### src/rtl/commit_trace_fifo_if.sv
// Output stream of the commit trace FIFO.
//   master : driven by the FIFO (OutValid, OutPC, OutRD, OutData), samples OutReady
//   slave  : the host/debug sink, drives OutReady
// The head entry is shown ahead: OutValid and the payload are valid whenever
// the FIFO is non-empty, and an entry is consumed on a clock edge where
// OutValid && OutReady.
interface commit_trace_fifo_if;
    logic        OutValid;
    logic        OutReady;
    logic [31:0] OutPC;
    logic [4:0]  OutRD;
    logic [31:0] OutData;

    modport master (
        output OutValid,
        output OutPC,
        output OutRD,
        output OutData,
        input  OutReady
    );

    modport slave (
        input  OutValid,
        input  OutPC,
        input  OutRD,
        input  OutData,
        output OutReady
    );
endinterface

### src/rtl/commit_trace_fifo.sv
// commit_trace_fifo
// Captures every retired register write of the mips core {PC, RD, WData}
// into an on-chip FIFO and drains it to a host/debug sink over a valid/ready
// stream. Writes to R0 are never traced. When the FIFO is full a capture is
// either dropped and counted (STOP_ON_FULL=0) or freezes capture until Flush
// (STOP_ON_FULL=1).
// Ports:
//   Clk, Reset        clock (rising edge), asynchronous active-high reset
//   PC, RegWr, RD,    core register-writeback port
//   WData
//   TraceEn           level: arms (1) / disarms (0) capture
//   Flush             synchronous clear of FIFO, drop counter, Overflow, Stopped
//   out_if            show-ahead output stream (commit_trace_fifo_if.master)
//   Count             entries currently held (0..DEPTH)
//   DropCnt           captures lost to a full FIFO, saturating
//   Overflow          sticky: a capture was dropped since reset/Flush
//   Stopped           capture frozen after a full-FIFO drop (STOP_ON_FULL=1)
module commit_trace_fifo #(
    parameter int DEPTH        = 16,
    parameter bit STOP_ON_FULL = 1'b0,
    parameter int CNT_W        = 16
) (
    input  logic                     Clk,
    input  logic                     Reset,
    input  logic [31:0]              PC,
    input  logic                     RegWr,
    input  logic [4:0]               RD,
    input  logic [31:0]              WData,
    input  logic                     TraceEn,
    input  logic                     Flush,
    commit_trace_fifo_if.master      out_if,
    output logic [$clog2(DEPTH):0]   Count,
    output logic [CNT_W-1:0]         DropCnt,
    output logic                     Overflow,
    output logic                     Stopped
);

    localparam int AW = $clog2(DEPTH);
    localparam int PW = AW + 1;

    typedef enum logic [1:0] {
        s_off,
        s_on,
        s_stopped
    } state_e;

    typedef struct packed {
        logic [31:0] pc;
        logic [4:0]  rd;
        logic [31:0] data;
    } entry_t;

    entry_t        mem [DEPTH];
    entry_t        head;
    logic [AW:0]   wr_ptr;
    logic [AW:0]   rd_ptr;
    state_e        state;
    state_e        state_nxt;
    logic          empty;
    logic          full;
    logic          capture;
    logic          push;
    logic          pop;
    logic          drop;

    // Pointers carry one extra wrap bit so full and empty are distinguishable
    // without a separate occupancy register.
    assign Count   = wr_ptr - rd_ptr;
    assign empty   = (wr_ptr == rd_ptr);
    assign full    = (wr_ptr[AW] != rd_ptr[AW]) &&
                     (wr_ptr[AW-1:0] == rd_ptr[AW-1:0]);

    assign capture = RegWr && (RD != 5'd0) && (state == s_on);
    assign pop     = !Flush && !empty && out_if.OutReady;
    // A pop on the same edge frees a slot, so a capture into a full FIFO is
    // still accepted when the sink is draining.
    assign push    = !Flush && capture && (!full || pop);
    assign drop    = !Flush && capture && full && !pop;

    assign Stopped = (state == s_stopped);

    // FSM state register.
    always_ff @(posedge Clk or posedge Reset) begin
        if (Reset) begin
            state <= s_off;
        end else begin
            // NOTE: sequential state is always assigned with <= so every
            // register samples pre-edge values regardless of block order.
            state <= state_nxt;
        end
    end

    // FSM next-state logic; Flush overrides every transition.
    always_comb begin
        // NOTE: default assigned first so no path through the case leaves
        // state_nxt unassigned, which would infer a latch.
        state_nxt = state;
        if (Flush) begin
            state_nxt = s_off;
        end else begin
            case (state)
                s_off:     if (TraceEn) state_nxt = s_on;
                s_on: begin
                    if (!TraceEn)
                        state_nxt = s_off;
                    else if (drop && STOP_ON_FULL)
                        state_nxt = s_stopped;
                end
                s_stopped: state_nxt = s_stopped;
                default:   state_nxt = s_off;
            endcase
        end
    end

    // Pointers, drop counter and sticky overflow flag.
    always_ff @(posedge Clk or posedge Reset) begin
        if (Reset) begin
            wr_ptr   <= '0;
            rd_ptr   <= '0;
            DropCnt  <= '0;
            Overflow <= 1'b0;
        end else if (Flush) begin
            wr_ptr   <= '0;
            rd_ptr   <= '0;
            DropCnt  <= '0;
            Overflow <= 1'b0;
        end else begin
            if (push)
                wr_ptr <= wr_ptr + PW'(1);
            if (pop)
                rd_ptr <= rd_ptr + PW'(1);
            if (drop) begin
                Overflow <= 1'b1;
                if (DropCnt != '1)
                    DropCnt <= DropCnt + CNT_W'(1);
            end
        end
    end

    // NOTE: the storage array has no reset; its contents are only visible
    // through the pointers, which are reset, and the outputs are masked
    // while empty.
    always_ff @(posedge Clk) begin
        if (push)
            mem[wr_ptr[AW-1:0]] <= '{pc: PC, rd: RD, data: WData};
    end

    // Show-ahead head entry; forced to zero while empty so that an
    // asynchronous reset clears the outputs without waiting for a clock.
    assign head            = mem[rd_ptr[AW-1:0]];
    assign out_if.OutValid = !empty;
    assign out_if.OutPC    = empty ? 32'd0 : head.pc;
    assign out_if.OutRD    = empty ? 5'd0  : head.rd;
    assign out_if.OutData  = empty ? 32'd0 : head.data;

endmodule

### src/flat_wrapper.sv
// flat-port wrapper written by rule: the top's interface ports become plain ports
module commit_trace_fifo_flat 
#(
    parameter int DEPTH        = 16,
    parameter bit STOP_ON_FULL = 1'b0,
    parameter int CNT_W        = 16
)
  (Clk, Reset, PC, RegWr, RD, WData, TraceEn, Flush, Count, DropCnt, Overflow, Stopped, out_if_OutValid, out_if_OutPC, out_if_OutRD, out_if_OutData, out_if_OutReady);
  commit_trace_fifo_if out_if_i ();
  input  logic Clk;
  input  logic Reset;
  input  logic [31:0] PC;
  input  logic RegWr;
  input  logic [4:0] RD;
  input  logic [31:0] WData;
  input  logic TraceEn;
  input  logic Flush;
  output logic [$clog2(DEPTH):0] Count;
  output logic [CNT_W-1:0] DropCnt;
  output logic Overflow;
  output logic Stopped;
  output wire logic [$bits(out_if_i.OutValid)-1:0] out_if_OutValid;
  output wire logic [$bits(out_if_i.OutPC)-1:0] out_if_OutPC;
  output wire logic [$bits(out_if_i.OutRD)-1:0] out_if_OutRD;
  output wire logic [$bits(out_if_i.OutData)-1:0] out_if_OutData;
  input wire logic [$bits(out_if_i.OutReady)-1:0] out_if_OutReady;
  assign out_if_OutValid = out_if_i.OutValid;
  assign out_if_OutPC = out_if_i.OutPC;
  assign out_if_OutRD = out_if_i.OutRD;
  assign out_if_OutData = out_if_i.OutData;
  assign out_if_i.OutReady = out_if_OutReady;
  commit_trace_fifo #(.DEPTH(DEPTH), .STOP_ON_FULL(STOP_ON_FULL), .CNT_W(CNT_W)) u_core (.Clk(Clk), .Reset(Reset), .PC(PC), .RegWr(RegWr), .RD(RD), .WData(WData), .TraceEn(TraceEn), .Flush(Flush), .out_if(out_if_i), .Count(Count), .DropCnt(DropCnt), .Overflow(Overflow), .Stopped(Stopped));
endmodule
### config.mk
export PLATFORM = asap7
export DESIGN_NAME = commit_trace_fifo_flat
export DESIGN_NICKNAME = d
export VERILOG_FILES = /design/src/rtl/commit_trace_fifo_if.sv /design/src/rtl/commit_trace_fifo.sv /design/src/flat_wrapper.sv
export SDC_FILE = /design/constraint.sdc
export NUM_CORES = 1
export LEC_CHECK = 0
export BUFFER_PORTS_ARGS = -buffer_cell BUFx2_ASAP7_75t_R
export CORE_ASPECT_RATIO = 1.25
export CORE_MARGIN = 1.5
export CORE_UTILIZATION = 46
export CORNER = TC
export DETAILED_ROUTE_END_ITERATION = 7
export PLACE_DENSITY = 0.61
export RECOVER_POWER = 50
export REMOVE_ABC_BUFFERS = 1
export SLEW_MARGIN = 20
export SYNTH_ARGS = -nofsm -noshare
export SYNTH_HDL_FRONTEND = slang
export SYNTH_SLANG_ARGS = --single-unit
export TNS_END_PERCENT = 30
### constraint.sdc
# times in ps, capacitances in fF
create_clock -name Clk -period 606 [get_ports Clk]
set_input_delay 30.3 -clock Clk [delete_from_list [all_inputs] [get_ports Clk]]
set_output_delay 30.3 -clock Clk [all_outputs]
set_load 1 [all_outputs]
* After elaboration in Yosys (flattened, before gate mapping)
Memories as Yosys holds them, arrays and structs flattened.
Index checks and enable logic that the tools add are counted.
** Operators by class
- Add/sub/neg operators :: 4
- Eq/ne operators :: 8
- Mux-type cells :: 18
- Reductions and logical operators :: 22
** Operators with widths (number)
- 32-bit two-way mux :: 2
- 16-bit two-way mux :: 3
- 5-bit two-way mux :: 5
- 16-bit by 1-bit adder with 16-bit output (second input constant) :: 1
- 16-bit != test (second input constant) :: 1
- 5-bit by 1-bit adder with 5-bit output (second input constant) :: 2
- 1-bit logical AND :: 9
- 2-bit nonzero test :: 4
- 2-bit two-way mux :: 3
- 3-bit != test (second input constant) :: 2
- 2-bit one-hot mux with 3 select lines :: 1
- 5-bit == test :: 1
- 5-bit nonzero test :: 1
- 5-bit subtractor :: 1
- 4-bit == test :: 1
- 1-bit zero test :: 4
- 1-bit two-way mux :: 4
- 2-bit AND reduction :: 2
- 2-bit by 1-bit == test with 1-bit output (second input constant) :: 1
- 2-bit == test (second input constant) :: 1
- 2-bit zero test :: 1
- 1-bit logical OR :: 1
- 1-bit != test :: 1
** Word-level totals
- Register bits :: 29
- Bits in writable memories :: 1104
- Bits of input ports :: 75
- Word-level logic and storage cells :: 58
- Memories kept :: 1
** Memory list
- u_core.mem :: depth 16, width 69, rd ports 1, clocked after Yosys merged registers in 0, write ports 1, line commit_trace_fifo.sv:53 : entry_t mem [DEPTH];

* Logic depth before layout (Yosys ltp)
- Word-level depth :: 8
- Depth in mapped cells :: 11
- Gate-level depth less buffers :: 7

* Worst setup path before layout
Ideal clock, no wire load.
- Path kind :: reg2out
- Start point :: register u_core.rd_ptr[0]
- End point :: output Count[4]
- Data arrival time :: 360.2 ps
- Path slack :: 215.5 ps
- Cell stages (with the launch flop) :: 12
- Path through :: DFFASRHQNx1 -> BUFx2 -> BUFx2 -> BUFx2 -> INVx1 -> BUFx2 -> AND2x2 -> FAx1 -> INVx1 -> FAx1 -> FAx1 -> XNOR2x2
** On the way
- Longest elaborated chain between the ends :: 1
** Ends and longest elaborated chain
- start: declaration :: line commit_trace_fifo.sv:56 : logic [AW:0] rd_ptr;
- start signal: assignment :: line commit_trace_fifo.sv:131 : rd_ptr <= rd_ptr + PW'(1);
- 5-bit subtractor :: line commit_trace_fifo.sv:68 : assign Count = wr_ptr - rd_ptr;
- end: declaration :: line flat_wrapper.sv:18 : output logic [$clog2(DEPTH):0] Count;
Every way passes these cells.

* Worst setup path after layout
- Start point :: register u_core.rd_ptr[1]
- End point :: output out_if_OutPC[2]
** On the way
- Longest elaborated chain between the ends :: 2
** Ends and longest elaborated chain
- memory read 16 x 69 bit / 5-bit == test (equally long branches)
- 32-bit two-way mux * :: line commit_trace_fifo.sv:152 : assign out_if.OutPC = empty ? 32'd0 : head.pc;
- end: declaration :: line flat_wrapper.sv:23 : output wire logic [$bits(out_if_i.OutPC)-1:0] out_if_OutPC;
Mark *: on every way between the ends. The rest lies on a longest branch, timed or not.

==> summary.md <==
| Metric | Value |
|---|---|
| Placer's final routability congestion estimate | about 0.54 |
| Largest net degree at the start of global routing | about 160 |
| Count of final setup violators | 1 |
| Global-route total usage across every layer | 0.1208 |
| Sequence of cells on the critical path | INVx4 -> BUFx24 -> OA211x2 -> OR3x1 -> OA211x2 -> OA21x2 -> BUFx2 |
| Final Slew Violations | 912 |
| Vertical extent of the die | 49.88 um |
| Worst hold slack across all endpoints | 11.23 ps |
| Count of inserted antenna diode cells | 0 |
| Number of unique standard cell types used by synthesis | 36 |
| Area of the die | ~2000 um^2 |
| Number of H-tree levels | 2 |
| HP Class | in2reg |
| Dpl hpwl | 10550 um |
| Floorplan Core Area | 1751 um^2 |
| Violations in the final reports | capacitance limit, slew limit, setup timing |
| Final critical-path share of the clock period | 1.002 |
| Clock transition time at the flip-flop clock pins of the worst setup and hold paths | 18 ps |
| Data arrival time of the worst path | just under 600 ps |
| DRC errors left | 0 |
| Most frequent cells in the layout | DFFHQNx1, AO21x1, AOI21x1 |
| Die W | 40.51 um |
| Worst setup SP type | register |
| Area growth syn-to-layout | 4.717% |
| Prevailing post-synth register cell | DFFHQNx1 |
| Post-CTS resize count | 0 |
| Number of design-rule violations left by the first detailed-router iteration | 1109 |
| Critical setup path kind | reg2out |
| Total iterations of the first detailed-routing run | 4 |
| Proportion of register bits with asynchronous set or reset after synthesis | 0.02560 |
| Number of buffers created by CTS | 59 |
| WP data required | 576 ps |
| # Max-Cap Violations | 1 |
| Average size of a mapped cell | around 0.13 um^2 |
| Port-buffer cells | around 170 |
| Initial Utilization | 0.4621 |
| Fmax achieved | 1647 MHz |
| Max stage delay cell, worst path | OA211x2 |
| Static Leak | 870.5 nW |
| Number of hold-slack violations in the final timing report | 0 |
| Detailed Route WL | 21200 um |
| Global-route wire length before repair | 30730 um |
| Number of vias in the routed layout | 58945 |
| Detail-routed via count per cell | 8.642 |
| Number of global-route vias before repair | 49925 |
| Maximum buffer depth of the clock tree | 3 |
| Cell at the root of the clock tree | BUFx16f |
| Filler Cell Count | between 8000 and 9000 |
| Most common cell after layout, fill and taps aside | DFFHQNx1 |
| Portion of the post-synthesis area used by sequential elements | 0.4116 |
| Insertion delay to the later sink of the worst-skew pair | 99 ps |
| CTS tree | built |
| Cell Pwr Density | 5653 nW/um^2 |
| TritonCTS Sinks | 1133 |
| Critical Path Sink Type | primary output |
| Setup TNS Final | -1.169 ps |
| Yosys synthesis warning count | 1 |
| Rel. slew slack | -0.3585 |
| Synth Cell Area | 808.9 um^2 |
| Rows | 173 |
| Count of antenna-violating nets left after detailed routing | 0 |
| Aggregate global routing overflow | 0 |
| Critical path's largest stage delay | 89 ps |
| Minimum clock period after layout | between 600 and 700 ps |
| Number of top-level design ports | 168 |
| Tightest Pin Transition | about 430 ps |
| Setup repair after global routing missed its margin | false |
| Post-CTS setup repair buffer count | 0 |
| CP Max Fanout | 95 |
| Peak supply drop | around 3700 uV |
| Gate count after technology mapping | 6399 |
| Number of nets in the finished design | roughly 6400 |
| Maximum clock skew at final layout | 12.74 ps |
| Number of synthesized register bits | 1133 |
| Fraction of final layout cells with drive strength greater than 1 | 0.2661 |
| Setup slack after layout | -1.169 ps |
| Average wire length per cell after detail routing | 3.108 um |
| Outcome | finished, violations left |
| Most frequent cell on the critical path | OA211x2 |
==> cell usage after synthesis, types with 5 or more instances <==
master	instances	area, um^2
XNOR2x2	5	0.8019
BUFx4f	10	1.166
OA211x2	563	65.67
OR5x1	6	0.6998
OA21x2	216	22.04
AND2x4	11	1.604
OR2x2	144	12.60
NAND2x1	486	42.52
AO21x2	40	4.082
INVx1	656	28.69
BUFx12f	7	1.837
AO21x1	1004	87.83
OAI21x1	71	8.281
OR4x1	7	0.7144
AND3x1	289	25.28
OR3x1	216	18.90
BUFx3	80	6.998
AND2x2	84	7.348
DFFASRHQNx1	29	10.99
BUFx2	530	38.64
NOR2x1	12	1.050
DFFHQNx1	1104	321.9
AOI21x1	764	89.11
BUFx6f	32	4.666
XOR2x2	5	0.8019
==> per-layer routing <==
metal	vias to the layer above	wire [um]	track usage
M7	-	0	0
M6	0	0	0
M5	2	342	0.01428
M4	234	2062	0.02034
M3	3524	10540	0.2547
M2	33609	8261	0.2945
M1	21576	-	-
==> area by class of cell <==
class                      instances  area (um^2)  share of cell area
clock buffer                     100        32.64             0.03854
tap                              433        12.63             0.01491
tie                               29        1.268            0.001498
clock inverter                     7       0.8894            0.001050
timing repair buffer             513        44.64             0.05271
inverter                         656        28.82             0.03403
sequential                      1133        332.9              0.3930
multi-input combinational       3950        393.2              0.4642
==> per-stage QoR <==
stage / cell area, um^2 / worst slack, ps / power, mW / util / std cells
after floorplan: 756.8 / -5262 / 3.004 / - / 5768
after global placement: 793.6 / 129.2 / 2.832 / 0.4534 / 6456
after detailed placement: 793.9 / 126.8 / 2.835 / 0.4535 / 6458
after CTS: 845.6 / 38.03 / 4.793 / 0.4831 / 6814
after global routing: 847.0 / 2.120 / 4.875 / 0.4839 / 6821
final: 847.0 / -1.169 / 4.788 / 0.4839 / 6821
==> worst max-delay path, delay by kind of cell (launching register included) <==
family | cells | cell delay, ps
buffers and inverters | 3 | 127
AO/OA/AOI/OAI | 3 | 157
flip-flops | 1 | 89
AND/OR/NAND/NOR | 1 | 30
==> registers in the layout, summed over array words and instances, names as in the netlist <==
name,cells
u_core.wr_ptr,5
u_core.state,2
u_core.rd_ptr,5
u_core.DropCnt,16
u_core.Overflow,1
u_core.mem,1104
==> power breakdown <==
part	switching (mW)	internal (mW)
sequential	0.0428	2.28
clock	0.806	1.19
combinational	0.222	0.245
total	1.07	3.72
==> path summary, 6_finish.rpt <==
path / depth (start not counted) / slack [ps] / start / end
max in group asynchronous: 8 / 503 / Reset / u_core.wr_ptr[0]
min reg2reg: 2 / 65 / u_core.mem[7][60] / u_core.mem[7][60]
max: 7 / -1 / u_core.rd_ptr[1] / out_if_OutPC[2]
max reg2reg: 5 / 23 / u_core.wr_ptr[3] / u_core.mem[13][65]
min in group asynchronous: 7 / 25 / Reset / u_core.DropCnt[1]
min: 4 / 11 / WData[30] / u_core.mem[15][30]
==> kinds of logic (layout without fill, tap and decap cells) <==
family,Yosys count,in the layout,share of synthesized area
flops,1133,1133,0.4116
simple gates,1270,1270,0.1394
fa+ha+maj,3,3,0.0007571
buf+inv,1315,1276,0.1014
other cells,1,29,0.00005408
compound gates,2667,2667,0.3449
xor+xnor,10,10,0.001983
==> repair_timing <==
| item | in CTS | in global routing |
|---|---|---|
| hold buffers | 249 | 0 |
| setup endpoints to repair | 0 | 14 |
| hold endpoints to repair | 1142 | 0 |
No activity file was read; power rests on OpenSTA's default activity.
